==> config.mk <==
export PLATFORM = ihp-sg13g2
export DESIGN_NAME = step_pulse_gen
export DESIGN_NICKNAME = d
export VERILOG_FILES = /design/src/rtl/step_pulse_gen.sv
export SDC_FILE = /design/constraint.sdc
export NUM_CORES = 1
export LEC_CHECK = 0
export BUFFER_PORTS_ARGS = -buffer_cell sg13g2_buf_2
export CAP_MARGIN = 20
export CORE_MARGIN = 20
export CORE_UTILIZATION = 28
export CTS_CLUSTER_DIAMETER = 120
export DETAILED_ROUTE_END_ITERATION = 6
export GPL_TIMING_DRIVEN = 1
export SYNTH_ARGS = -nofsm -noshare
export SYNTH_HDL_FRONTEND = slang
export SYNTH_SLANG_ARGS = --single-unit
==> constraint.sdc <==
create_clock -name clk -period 2.9 [get_ports clk]
set_clock_uncertainty 0.15 [all_clocks]
set_input_delay 0.29 -clock clk [delete_from_list [all_inputs] [get_ports clk]]
set_output_delay 0.29 -clock clk [all_outputs]
set_load 0.02 [all_outputs]
==> src/rtl/step_pulse_gen.sv <==
// Step/direction pulse generator: issues cmd_steps registered step pulses, one per
// honoured rate tick, after a dir setup interval; supports early abort.
module step_pulse_gen #(
  parameter int STEP_BITS    = 16,
  parameter int PULSE_CYCLES = 4,
  parameter int SETUP_CYCLES = 2
) (
  input  logic                 clk,
  input  logic                 reset,
  input  logic                 tick,
  input  logic                 cmd_valid,
  output logic                 cmd_ready,
  input  logic [STEP_BITS-1:0] cmd_steps,
  input  logic                 cmd_dir,
  input  logic                 abort,
  output logic                 step,
  output logic                 dir,
  output logic                 busy,
  output logic                 done,
  output logic                 aborted,
  output logic [STEP_BITS-1:0] steps_left
);

  localparam int PCW = (PULSE_CYCLES > 1) ? $clog2(PULSE_CYCLES) : 1;
  localparam int SCW = (SETUP_CYCLES > 1) ? $clog2(SETUP_CYCLES) : 1;
  localparam logic [PCW-1:0]       PULSE_LAST = PCW'(PULSE_CYCLES - 1);
  localparam logic [SCW-1:0]       SETUP_LAST = SCW'(SETUP_CYCLES - 1);
  localparam logic [STEP_BITS-1:0] STEP_ONE   = STEP_BITS'(1);

  typedef enum logic [2:0] {
    IDLE,
    SETUP,
    WAIT_TICK,
    PULSE,
    DONE
  } state_t;

  state_t         state;
  logic [SCW-1:0] setup_cnt;
  logic [PCW-1:0] pulse_cnt;
  logic           abort_pend;

  always_ff @(posedge clk) begin
    if (reset) begin
      state      <= IDLE;
      step       <= 1'b0;
      dir        <= 1'b0;
      busy       <= 1'b0;
      done       <= 1'b0;
      aborted    <= 1'b0;
      steps_left <= '0;
      cmd_ready  <= 1'b1;
      setup_cnt  <= '0;
      pulse_cnt  <= '0;
      abort_pend <= 1'b0;
    end else begin
      done <= 1'b0;
      case (state)
        IDLE: begin
          if (cmd_valid) begin
            dir        <= cmd_dir;
            steps_left <= cmd_steps;
            aborted    <= 1'b0;
            abort_pend <= 1'b0;
            setup_cnt  <= '0;
            cmd_ready  <= 1'b0;
            if (cmd_steps != '0) begin
              state <= SETUP;
              busy  <= 1'b1;
            end else begin
              state <= DONE;
              done  <= 1'b1;
            end
          end
        end

        SETUP: begin
          if (abort) begin
            state   <= DONE;
            busy    <= 1'b0;
            done    <= 1'b1;
            aborted <= 1'b1;
          end else if (setup_cnt == SETUP_LAST) begin
            state <= WAIT_TICK;
          end else begin
            setup_cnt <= setup_cnt + 1'b1;
          end
        end

        WAIT_TICK: begin
          // abort takes priority over a tick sampled on the same edge
          if (abort) begin
            state   <= DONE;
            busy    <= 1'b0;
            done    <= 1'b1;
            aborted <= 1'b1;
          end else if (tick) begin
            state     <= PULSE;
            step      <= 1'b1;
            pulse_cnt <= '0;
            if (steps_left != '0) begin
              steps_left <= steps_left - STEP_ONE;
            end
          end
        end

        PULSE: begin
          if (abort) begin
            abort_pend <= 1'b1;
          end
          if (pulse_cnt == PULSE_LAST) begin
            step <= 1'b0;
            // an abort on the final pulse edge is honoured just like a latched one
            if (abort_pend || abort || steps_left == '0) begin
              state   <= DONE;
              busy    <= 1'b0;
              done    <= 1'b1;
              aborted <= abort_pend | abort;
            end else begin
              state <= WAIT_TICK;
            end
          end else begin
            pulse_cnt <= pulse_cnt + 1'b1;
          end
        end

        DONE: begin
          state     <= IDLE;
          cmd_ready <= 1'b1;
        end

        default: begin
          state     <= IDLE;
          step      <= 1'b0;
          busy      <= 1'b0;
          cmd_ready <= 1'b1;
        end
      endcase
    end
  end

endmodule

==> results of run 1 <==
## path summary, 6_finish.rpt
kind,from,end,slack (ns),depth (start not counted)
worst max-delay path,steps_left[1]$_SDFFE_PP0P_,steps_left[6]$_SDFFE_PP0P_,1.23,6
worst min-delay path,cmd_dir,dir$_SDFFE_PP0P_,0.1,3
worst max register to register,steps_left[1]$_SDFFE_PP0P_,steps_left[6]$_SDFFE_PP0P_,1.23,6
worst min register to register,aborted$_SDFFE_PP0P_,aborted$_SDFFE_PP0P_,0.16,2
## worst max-delay path: stages, from the launching register on
cell and delay (ns):
sg13g2_dfrbpq_1 0.24, sg13g2_nor4_2 0.30, sg13g2_and4_1 0.28, sg13g2_a21o_1 0.20
sg13g2_buf_1 0.16, sg13g2_nor3_1 0.07, sg13g2_or3_1 0.16
## layout make-up
class / instances / area (sq um)
Inverter: 14 / 76.2
Multi-Input combinational cell: 198 / 1950
Clock buffer: 9 / 131
Sequential cell: 29 / 1420
Timing Repair Buffer: 61 / 521
Fill cell: 852 / 8090
Clock inverter: 3 / 16.3
Tie cell: 29 / 210
## stage by stage
stage | util | instances | instance area (sq um)
3_5_place_dp | 0.337 | 331 | 4180
4_1_cts | 0.348 | 343 | 4330
5_1_grt | 0.348 | 343 | 4330
2_1_floorplan | - | 287 | 3840
6_report | 0.348 | 343 | 4330
3_3_place_gp | 0.337 | 331 | 4180
## sequential cells by signal, summed over array words and instances, names as in the netlist
signal,cells
aborted,1
steps_left,16
dir,1
pulse_cnt,2
state,3
cmd_ready,1
abort_pend,1
step,1
done,1
setup_cnt,1
busy,1
## report_power, final
| group | switching [uW] | internal, uW | total, uW |
|---|---|---|---|
| registers | 49.8 | 643 | 693 |
| clock network | 108 | 116 | 224 |
| logic | 306 | 184 | 490 |
| total | 464 | 944 | 1410 |
## synthesized netlist by cell type, types with 2 or more instances
| cell type | count |
|---|---|
| sg13g2_a21oi_2 | 2 |
| sg13g2_buf_2 | 3 |
| sg13g2_o21ai_1 | 33 |
| sg13g2_buf_8 | 2 |
| sg13g2_or2_1 | 4 |
| sg13g2_nor3_1 | 15 |
| sg13g2_nand3_1 | 7 |
| sg13g2_dfrbpq_1 | 29 |
| sg13g2_a21o_1 | 5 |
| sg13g2_nand2_1 | 18 |
| sg13g2_inv_1 | 14 |
| sg13g2_buf_1 | 10 |
| sg13g2_or3_1 | 5 |
| sg13g2_nand3b_1 | 2 |
| sg13g2_a221oi_1 | 9 |
| sg13g2_nand4_1 | 5 |
| sg13g2_nor2_1 | 22 |
| sg13g2_a22oi_1 | 4 |
| sg13g2_buf_4 | 2 |
| sg13g2_a21oi_1 | 28 |
| sg13g2_nor4_1 | 9 |
| sg13g2_nand2b_1 | 7 |
| sg13g2_nor2b_1 | 4 |
| sg13g2_mux2_1 | 5 |
| sg13g2_and2_1 | 8 |
## metal layers
metal / up-vias / wire length [um]
Metal1: 1093 / -
Metal2: 994 / 4240
Metal3: 95 / 3820
Metal4: 4 / 389
Metal5: - / 3
## logic make-up (layout without fill, tap and decap cells)
logic type	count (synthesis)	in the layout	synth area share
xor+xnor	1	1	0.00400
other cells	1	29	0.00200
simple gates	110	110	0.277
flops	29	29	0.391
buf+inv	31	87	0.0694
mux	6	6	0.0305
compound gates	81	81	0.226
==> results.md, run 1 <==
- Yosys attributes the largest share of cell area to sg13g2_dfrbpq_1, sg13g2_o21ai_1, sg13g2_a21oi_1, sg13g2_nor2_1, sg13g2_nor3_1.
- The total of flip-flops plus latches after synthesis is 29.
- The core region is 0.0124 sq mm.
- The number of design-rule violations left by the first detailed-router iteration is 161.
- After global routing, the most crowded layer is Metal2.
- The proportion of layout cells with a drive suffix above 1 is 0.166.
- The root buffer cell chosen for the clock tree is sg13g2_buf_4.
- The repair_antennas step left the layout with diodes totalling 0.
- The library cell used most frequently in the layout, excluding fill and tap cells, is sg13g2_buf_2.
- The first-pass detailed-route iteration total is 4.
- The tool flagged a number of max-cap violations equal to 0.
- Setup slack closes at 1.23 ns.
- The routed design could run at a clock period as short as 1.67 ns.
- The final sum of negative setup slack is 0 ns.
- Summing every instance area after synthesis gives 0.00363 sq mm.
- The first global-routing pass estimated 13,400 um of wire.
- The final hold slack is 0.0973 ns.
- The number of I/O pins is 44.
- The clock-pin slew of the registers on the worst-case setup and hold paths is 0.04 ns.
- The largest net degree at the start of global routing is 9.
- The routing usage on Metal3 is 0.0795.
- For this run, the number of Yosys warnings is 1.
- The number of tap cells inserted is 0.
- The number of global-route vias before repair is 2,143.
- In this run the tightest slew margin relative to its limit is 0.871.
- The predominant post-synthesis flop cell is sg13g2_dfrbpq_1.
- Of the available clock period, the critical path in the final layout requires 0.576.
- In the layout the commonest cells are sg13g2_buf_2, sg13g2_o21ai_1, sg13g2_dfrbpq_1, sg13g2_tiehi, sg13g2_a21oi_1.
- CTS saw 29 sinks.
- The total number of placement rows is 29.
- The initial utilization of the core area, before any placement, comes to 0.293.
- Detailed placement finished with a half-perimeter wire length of 6750 um.
- For the worst setup path, the data required time is 2.86 ns.
- For this design, the CTS-stage hold fixing added 0 buffers.
- In the global route stage, Metal2 resource usage came out at 0.125.
- The horizontal die dimension is 154 um.
- The clock passes through at most 2 buffers.
- The mean area per synthesized cell is 14.0 sq um.
- The largest fanout of any net on the critical path is 7.
- The final count of pins violating max slew came to 0.
- At the later pin of the worst-skew pair, clock insertion delay measures 0.23 ns.
- The share of synthesized area occupied by flip-flops and latches is 0.391.
- TritonCTS created 9 clock buffers.
- Setup repair after global routing left no endpoint under its margin.
- The power after layout is 1410 uW.
- The number of buffers inserted by port buffering is 43.
- The total length of routed wires is 8450 um.
- For this run, design rule violations remaining after detail routing come to 0.
- TritonCTS built the clock tree.
- The largest voltage drop on the vdd net is 3.07 mV.
- The arrival time reported for the critical path endpoint is 1.63 ns.
- For this run, the post-layout net count is 364.
- STA classifies the critical path endpoint as a flop.
- After global routing the overflow that remains totals 0.
- The number of instances in the synthesized netlist is 259.
- By startpoint and endpoint, the worst setup path is classified as flop to flop.
- The slew at the pin with the worst max-slew slack is 0.323 ns.
- The per-cell via count in the routed design is 6.37.
- The maximum achievable frequency is 0.599 GHz.
- From synthesis to final layout, the design area changed by 19.1%.
- After synthesis, the netlist uses 32 different library cells.
- Across every metal layer, demand over resource in global routing totals 0.0499.
- The count of H-tree levels built during CTS is 3.
- For this design the ratio of total power to cell area is 325 mW/mm^2.
- The max-fanout violation count is 0.
- Summing over every cut layer, the via total after detailed routing is 2,186.
- Setup violations remaining at the end of the flow were counted as 0.
- The die is 154 um tall.
- The leakage power is 0.516 uW.
- The kind of start point of the critical path is a flop.
- The flow ran to the end, and the final reports show no timing, DRC or antenna violations.
- The congestion estimate from routability-driven global placement came to 0.497.
- The type of the tightest min-delay check is input pin to flop.
- The largest area contributor in the netlist is sg13g2_dfrbpq_1.
- In this run the remaining antenna-violating nets after routing total 0.
- Once the clock tree was built, the resizer swapped 0 gates to a different size.
- The number of antenna violations at the first check in global routing was 0.
- The number of failing hold endpoints at the final stage is 0.
- The full die area is 0.0237 sq mm.
- The top cell type's share of synthesized area is 0.391.
- The post-CTS setup repair buffer count is 0.
- The post-placement setup slack is 1.26 ns.
- The Metal4 usage in global routing is 0.000774.
- After detailed routing, the average wire length per cell comes to 24.6 um.
Note: power is estimated with default switching activity, not from simulation.
==> run 2, diff against run 1 <==
==> constraint.sdc (replaced) <==
create_clock -name clk -period 1.6 [get_ports clk]
set_clock_uncertainty 0.15 [all_clocks]
set_input_delay 0.16 -clock clk [delete_from_list [all_inputs] [get_ports clk]]
set_output_delay 0.16 -clock clk [all_outputs]
set_load 0.02 [all_outputs]
==> run 2 against run 1 <==
Via count down 2.1%. Final cell count up 5.2%. Utilization up 1.3 points. Sequential power up 80%. Design area up 3.7%. Combinational power up 93%.
==> results.md, run 2 (synthesized netlist as in run 1, its figures left out) <==
- The flow ran to the end, and the final reports show no timing, DRC or antenna violations.
- The multi-input combinational cell area is 0.00195 sq mm.
- The worst setup path is captured at a flop.
- The later-pin clock latency in the skew report is 0.23 ns.
- The highest cell delay on the worst timing path is 0.25 ns.
- The detail route stage leaves a number of antenna-violating nets equal to 0.
- The register with the most flip-flops in the layout has 16 of them.
- The HPWL after detailed placement is 6850 um.
- The path class of the tightest hold or removal check is input pin to flop.
- Cell internal power was estimated by the tool at 1750 uW.
- The number of global-route vias before repair is 2,163.
- The largest net degree at the start of global routing is 9.
- Tap insertion was completed with 0 tapcells.
- The final layout contains 382 nets.
- The placement-stage cell area is 0.00431 sq mm.
- The total number of placement rows is 29.
- The largest register by flop count is steps_left.
- After detailed routing, the average wire length per cell comes to 23.5 um.
- The post-CTS setup repair buffer count is 0.
- The first global-routing pass estimated 13,500 um of wire.
- The number of I/O pins is 44.
- Among cell families on the critical path, the largest total delay comes from simple AND/OR/NAND/NOR gates.
- The clock-pin slew of the registers on the worst-case setup and hold paths is 0.04 ns.
- The slowest stage of the critical path is the sg13g2_and4_1 cell.
- The share of total power dissipated in combinational logic is 0.365.
- The first-pass detailed-route iteration total is 4.
- In this run the tool buffered the top-level ports with 43 buffer cells.
- The core region is 0.0124 sq mm.
- The routability-driven placement congestion ratio is 0.500.
- The final sum of negative setup slack is 0 ns.
- The final hold slack is 0.0184 ns.
- The global-route congestion overflow total is 0.
- In this run the number of H-tree levels came out at 3.
- STA puts the critical path data required time at 1.55 ns.
- In this run the worst path has a maximum fanout of 7.
- The CTS buffer count is 9.
- The final count of pins violating max slew is 0.
- Summed over all nets, the switching power comes to 834 uW.
- The antenna diode count is 0.
- The tool flagged a number of max-cap violations equal to 0.
- Of the total power, the share spent switching nets is 0.323.
- The total length of routed wires is 8470 um.
- In the routed design, unresolved DRC markers number 0.
- In this run the tightest slew margin relative to its limit is 0.884.
- In the final layout, the share of cells above drive strength 1 is 0.169.
- The largest registers in the layout are steps_left: 16 flops, state: 3 flops, pulse_cnt: 2 flops.
- Across every metal layer, demand over resource in global routing totals 0.0506.
- The floorplan step defined a die boundary enclosing 0.0237 sq mm.
- The slew at the pin with the worst max-slew slack is 0.291 ns.
- The clock root buffer is sg13g2_buf_4.
- The clock tree from TritonCTS is built.
- Overall power consumption after layout is estimated at 2590 uW.
- The number of design-rule violations left by the first detailed-router iteration is 141.
- The clock network power share is 0.153.
- The top cell types in the final layout, fill and taps aside, are sg13g2_buf_2, sg13g2_o21ai_1, sg13g2_buf_1.
- The largest voltage drop on the vdd net is 5.90 mV.
- The number of failing hold endpoints at the final stage is 0.
- After filler insertion, the fill cell instance count of the layout stands at 855.
- The routed layout has 2,140 vias.
- The per-cell via count in the routed design is 5.93.
- The kind of start point of the critical path is a flop.
- The sequential standard cell area is 0.00142 sq mm.
- The critical path in this run is classified as flop to flop.
- The relative contribution of sequential cells to total power is 0.482.
- The area growth from synthesis to layout is 23.6%.
- The vertical die dimension is 154 um.
- The max-fanout violation count is 0.
- The critical path goes through nor4_2 > and4_1 > a21o_1 > buf_2 > o21ai_1 > a21oi_1.
- The post-route clock period utilization is 0.922.
- Derived from the worst setup path, the maximum achievable clock frequency is 0.678 GHz.
- The worst path needs 1.47 ns of the cycle, external delays included.
- Counting along the longest clock path gives a buffer depth of 2.
- For this configuration, the core starts out at a cell density of 0.293.
- The buffer and inverter count on the worst path is 1.
- The arrival time reported for the critical path endpoint is 1.42 ns.
- The number of clock sinks seen by CTS is 29.
- Setup violations remaining at the end of the flow were counted as 0.
- The horizontal die dimension is 154 um.
- The library cell used most frequently in the layout, excluding fill and tap cells, is sg13g2_buf_2.
- In this run the static leakage power is 0.505 uW.
- The post-route cell area is 0.00449 sq mm.
- The number of antenna violations at the first check in global routing was 0.
- The power per unit of standard cell area is 576 mW/mm^2.
- Setup repair after global routing left no endpoint under its margin.
-- run 2: cell count changes in the layout (fill, tap and decap cells not counted) --
cell,before,now
sg13g2_buf_1,18,30
sg13g2_buf_2,43,46
sg13g2_buf_4,9,10
sg13g2_dlygate4sd3_1,0,2
-- run 2: final cells by class --
type                       instances  share of cell area
multi-input combinational        198               0.435
sequential                        29               0.316
timing repair buffer              79               0.152
tie                               29              0.0469
clock buffer                       9              0.0291
inverter                          14              0.0170
clock inverter                     3             0.00364
-- run 2: power groups by stage --
stage	logic, uW	registers (uW)	clock network [uW]
after global routing	1050	1260	436
after detailed placement	937	1260	0
after global placement	936	1250	0
final	945	1250	395
after CTS	946	1250	405
after floorplan	618	1300	0
-- run 2: path summary, 6_finish.rpt --
check | slack (ns) | end | from | depth (start not counted)
worst max-delay path | 0.13 | steps_left[10]$_SDFFE_PP0P_ | steps_left[1]$_SDFFE_PP0P_ | 6
worst min register to register | 0.16 | dir$_SDFFE_PP0P_ | dir$_SDFFE_PP0P_ | 2
worst max register to register | 0.13 | steps_left[10]$_SDFFE_PP0P_ | steps_left[1]$_SDFFE_PP0P_ | 6
worst min-delay path | 0.02 | abort_pend$_SDFFE_PP0P_ | abort | 3
-- run 2: tightest hold or removal path, stage by stage --
cell and delay [ns]:
sg13g2_buf_2 0.08, sg13g2_a22oi_1 0.08, sg13g2_nor2_1 0.04
-- run 2: per-stage QoR --
stage	worst slack, ns	instances	utilization
2_1_floorplan	0.182	287	-
3_3_place_gp	0.162	347	0.347
3_5_place_dp	0.126	347	0.347
4_1_cts	0.118	361	0.361
5_1_grt	0.00957	361	0.361
6_report	0.125	361	0.361
-- run 2: layer usage --
layer | track usage | vias to the layer above | wire length (um) | share of wire
Metal1 | - | 1131 | - | -
Metal2 | 0.128 | 942 | 4240 | 0.50
Metal3 | 0.0801 | 64 | 3870 | 0.46
Metal4 | 0 | 3 | 330 | 0.039
Metal5 | 0 | - | 25 | 0.0030
-- run 2: timing repair --
| item | 4_1_cts | 5_1_grt |
|---|---|---|
| hold endpoints to repair | 2 | 0 |
| setup endpoints to repair | 0 | 1 |
| hold buffers | 2 | 0 |
| resized for setup | 0 | 1 |
==> run 3, diff against run 2 <==
--- a/config.mk
+++ b/config.mk
@@ -9,6 +9,7 @@
 export CAP_MARGIN = 20
 export CORE_MARGIN = 20
 export CORE_UTILIZATION = 28
+export CTS_BUF_LIST = sg13g2_buf_2
 export CTS_CLUSTER_DIAMETER = 120
 export DETAILED_ROUTE_END_ITERATION = 6
 export GPL_TIMING_DRIVEN = 1
==> run 3 against run 2 <==
Final cell count is 0.55% higher. Utilization shrank 0.10 points. Combinational power up 1%. Largest power group unchanged. Sequential power hardly changed. Register-to-register slack lost 0.02 ns. Via count up 0.84%. Global-route usage grew 0.071 points. Sequential share of layout area increased by 0.090 points. Setup slack got worse by 0.016 ns. Worst hold slack better by 0.0038 ns. Non-clock buffer count up 2.
==> results.md, run 3 (synthesized netlist as in run 1, its figures left out) <==
- The flow ran to the end, and the final reports show no timing, DRC or antenna violations.
- The number of max-cap violations is 0.
- Ranked by flip-flop count, first place goes to steps_left.
- Summing over every cut layer, the via total after detailed routing is 2,158.
- The type of the worst setup path is flop to flop.
- Once layout is complete, the utilization of the core stands at 0.360.
- The post-placement setup slack is 0.126 ns.
- For this design the ratio of total power to cell area is 557 mW/mm^2.
- The min-delay analysis places its worst path in the category input pin to flop.
- The normalized max-slew margin is 0.879.
- The full die area is 0.0237 sq mm.
- Setup repair after global routing left no endpoint under its margin.
- 44 I/O pins were placed.
- The largest fanout of any net on the critical path is 7.
- The core area is 0.0124 sq mm.
- On the worst path, the slowest cell contributes a delay of 0.25 ns.
- The final layout contains routed wiring with a total length of 8590 um.
- The leakage power is 0.505 uW.
- The global-route congestion overflow total is 0.
- The setup slack of the critical path after layout is 0.110 ns.
- The worst setup path is captured at a flop.
- The Metal2 wire length is 4310 um.
- For the worst setup path, the data required time is 1.57 ns.
- Port buffering added 43 buffers.
- The library cells used most frequently in the layout, excluding fill and tap cells, are sg13g2_buf_2, sg13g2_o21ai_1, sg13g2_buf_1.
- In the final layout, the share of cells above drive strength 1 is 0.171.
- Buffers inserted during clock tree synthesis total 9.
- STA puts the critical path data arrival time at 1.46 ns.
- The most common cell after layout, fill and taps aside is sg13g2_buf_2.
- In the routed layout, each cell is associated on average with a via count of 5.94.
- The number of global-route vias before repair came to 2,192.
- The length of routed Metal4 wiring is 346 um.
- The number of antenna violations at the first check in global routing is 0.
- At the pin with the least slew margin, the transition time is 0.302 ns.
- The area growth from synthesis to layout is 23.2%.
- The average wire per standard cell is 23.7 um.
- The number of failing hold endpoints at the final stage is 0.
- In the global route stage, overall resource usage came out at 0.0513.
- In the finished design, the share of the clock period the worst path needs comes to 0.931.
- Across the VDD grid, the largest voltage drop is 3.41 mV.
- In the final layout, the registers with the most flip-flops are steps_left: 16 flops, state: 3 flops, pulse_cnt: 2 flops.
- The count of H-tree levels built during CTS is 3.
- The number of flip-flops under the largest register name is 16.
- In the final design database the tool counted 384 nets.
- The critical path goes through nor4_2 > and4_1 > a21o_1 > buf_2 > o21ai_1 > a21oi_1.
- In the routed design, unresolved DRC markers number 0.
- The number of tap cells inserted is 0.
- The first TritonRoute pass finished after 4 iterations.
- The starting density of the core is 0.293.
- The final count of pins violating max slew is 0.
- Entering global routing, the biggest net connects 9 pins.
- The antenna diode count is 0.
- The max-fanout violation count is 0.
- The horizontal die dimension is 154 um.
- The slowest stage of the critical path is the sg13g2_and4_1 cell.
- The tree is rooted in a sg13g2_buf_2.
- The count of antenna-violating nets left after detailed routing is 0.
- The final sum of negative setup slack is 0 ns.
- Setup violations remaining at the end of the flow were counted as 0.
- The number of setup buffers added after CTS is 0.
- The first global-routing pass estimated 13,600 um of wire.
- The number of clock sinks seen by CTS is 29.
- The later-pin clock latency in the skew report is 0.25 ns.
- The floorplan has 29 rows.
- Once detailed placement completed, the half-perimeter wirelength came to 6850 um.
- STA classifies the critical path startpoint as a flop.
- The maximum number of buffers from clock root to sink is 2.
- After layout, the design draws a total of 2490 uW.
- Wire segments on Metal3 add up to 3930 um in the final route.
- The die is 154 um tall.
- At the end of routability-driven placement, the weighted congestion stood at 0.500.
- The worst path in the final design needs a cycle of 1.49 ns, including I/O delays and setup.
- Clock-pin slew was measured on the worst setup and hold paths at 0.05 ns.
- Timing would allow up to 0.671 GHz.
- TritonCTS built the clock tree.
- In this run, the number of DRC markers left after iteration 0 of detailed routing was 138.
## run 3: cell count changes in the layout (fill, tap and decap cells not counted), sizes merged
cell,change
dlygate4sd3,+2
## run 3: report_power, final
part / switching (uW) / internal, uW
registers: 83.3 / 1160
logic: 578 / 379
clock network: 175 / 115
## run 3: final timing paths
kind / from / to / slack, ns / cells past startpoint
max: steps_left[1]$_SDFFE_PP0P_ / steps_left[10]$_SDFFE_PP0P_ / 0.11 / 6
max reg2reg: steps_left[1]$_SDFFE_PP0P_ / steps_left[10]$_SDFFE_PP0P_ / 0.11 / 6
min reg2reg: dir$_SDFFE_PP0P_ / dir$_SDFFE_PP0P_ / 0.16 / 2
min: cmd_steps[4] / steps_left[4]$_SDFFE_PP0P_ / 0.02 / 3
## run 3: critical path, delay by kind of cell (launching register included)
kind            cells  cell delay (ns)
compound gates      3             0.37
buf+inv             1             0.14
flops               1             0.24
simple gates        2             0.46
## run 3: final cells by class
class                   instances  area (sq um)
fillers                       857          7940
multi-input cells             198          1960
flip-flops and latches         29          1420
repair buffers                 81           715
tie cells                      29           210
clock buffers                   9          81.6
inverters                      14          76.2
clock inverters                 3          16.3
## run 3: layer usage
| layer | up-vias | part of all wire | track usage |
|---|---|---|---|
| Metal1 | 1131 | - | - |
| Metal2 | 968 | 0.50 | 0.130 |
| Metal3 | 59 | 0.46 | 0.0804 |
| Metal4 | 0 | 0.040 | 0.000968 |
| Metal5 | - | 0 | 0 |
## run 3: what timing repair did
action                                  CTS  global route
resized for setup                         0             2
hold buffers                              4             0
endpoints found under the setup margin    0             2
endpoints found under the hold margin     4             0
## run 3: stage by stage
| step | std cells | cell area (sq um) | hold WS, ns |
|---|---|---|---|
| 2_1_floorplan | 287 | 3840 | 0.109 |
| 3_3_place_gp | 347 | 4310 | 0.144 |
| 3_5_place_dp | 347 | 4310 | 0.149 |
| 4_1_cts | 363 | 4470 | 0.0115 |
| 5_1_grt | 363 | 4480 | 0.0162 |
| 6_report | 363 | 4480 | 0.0222 |
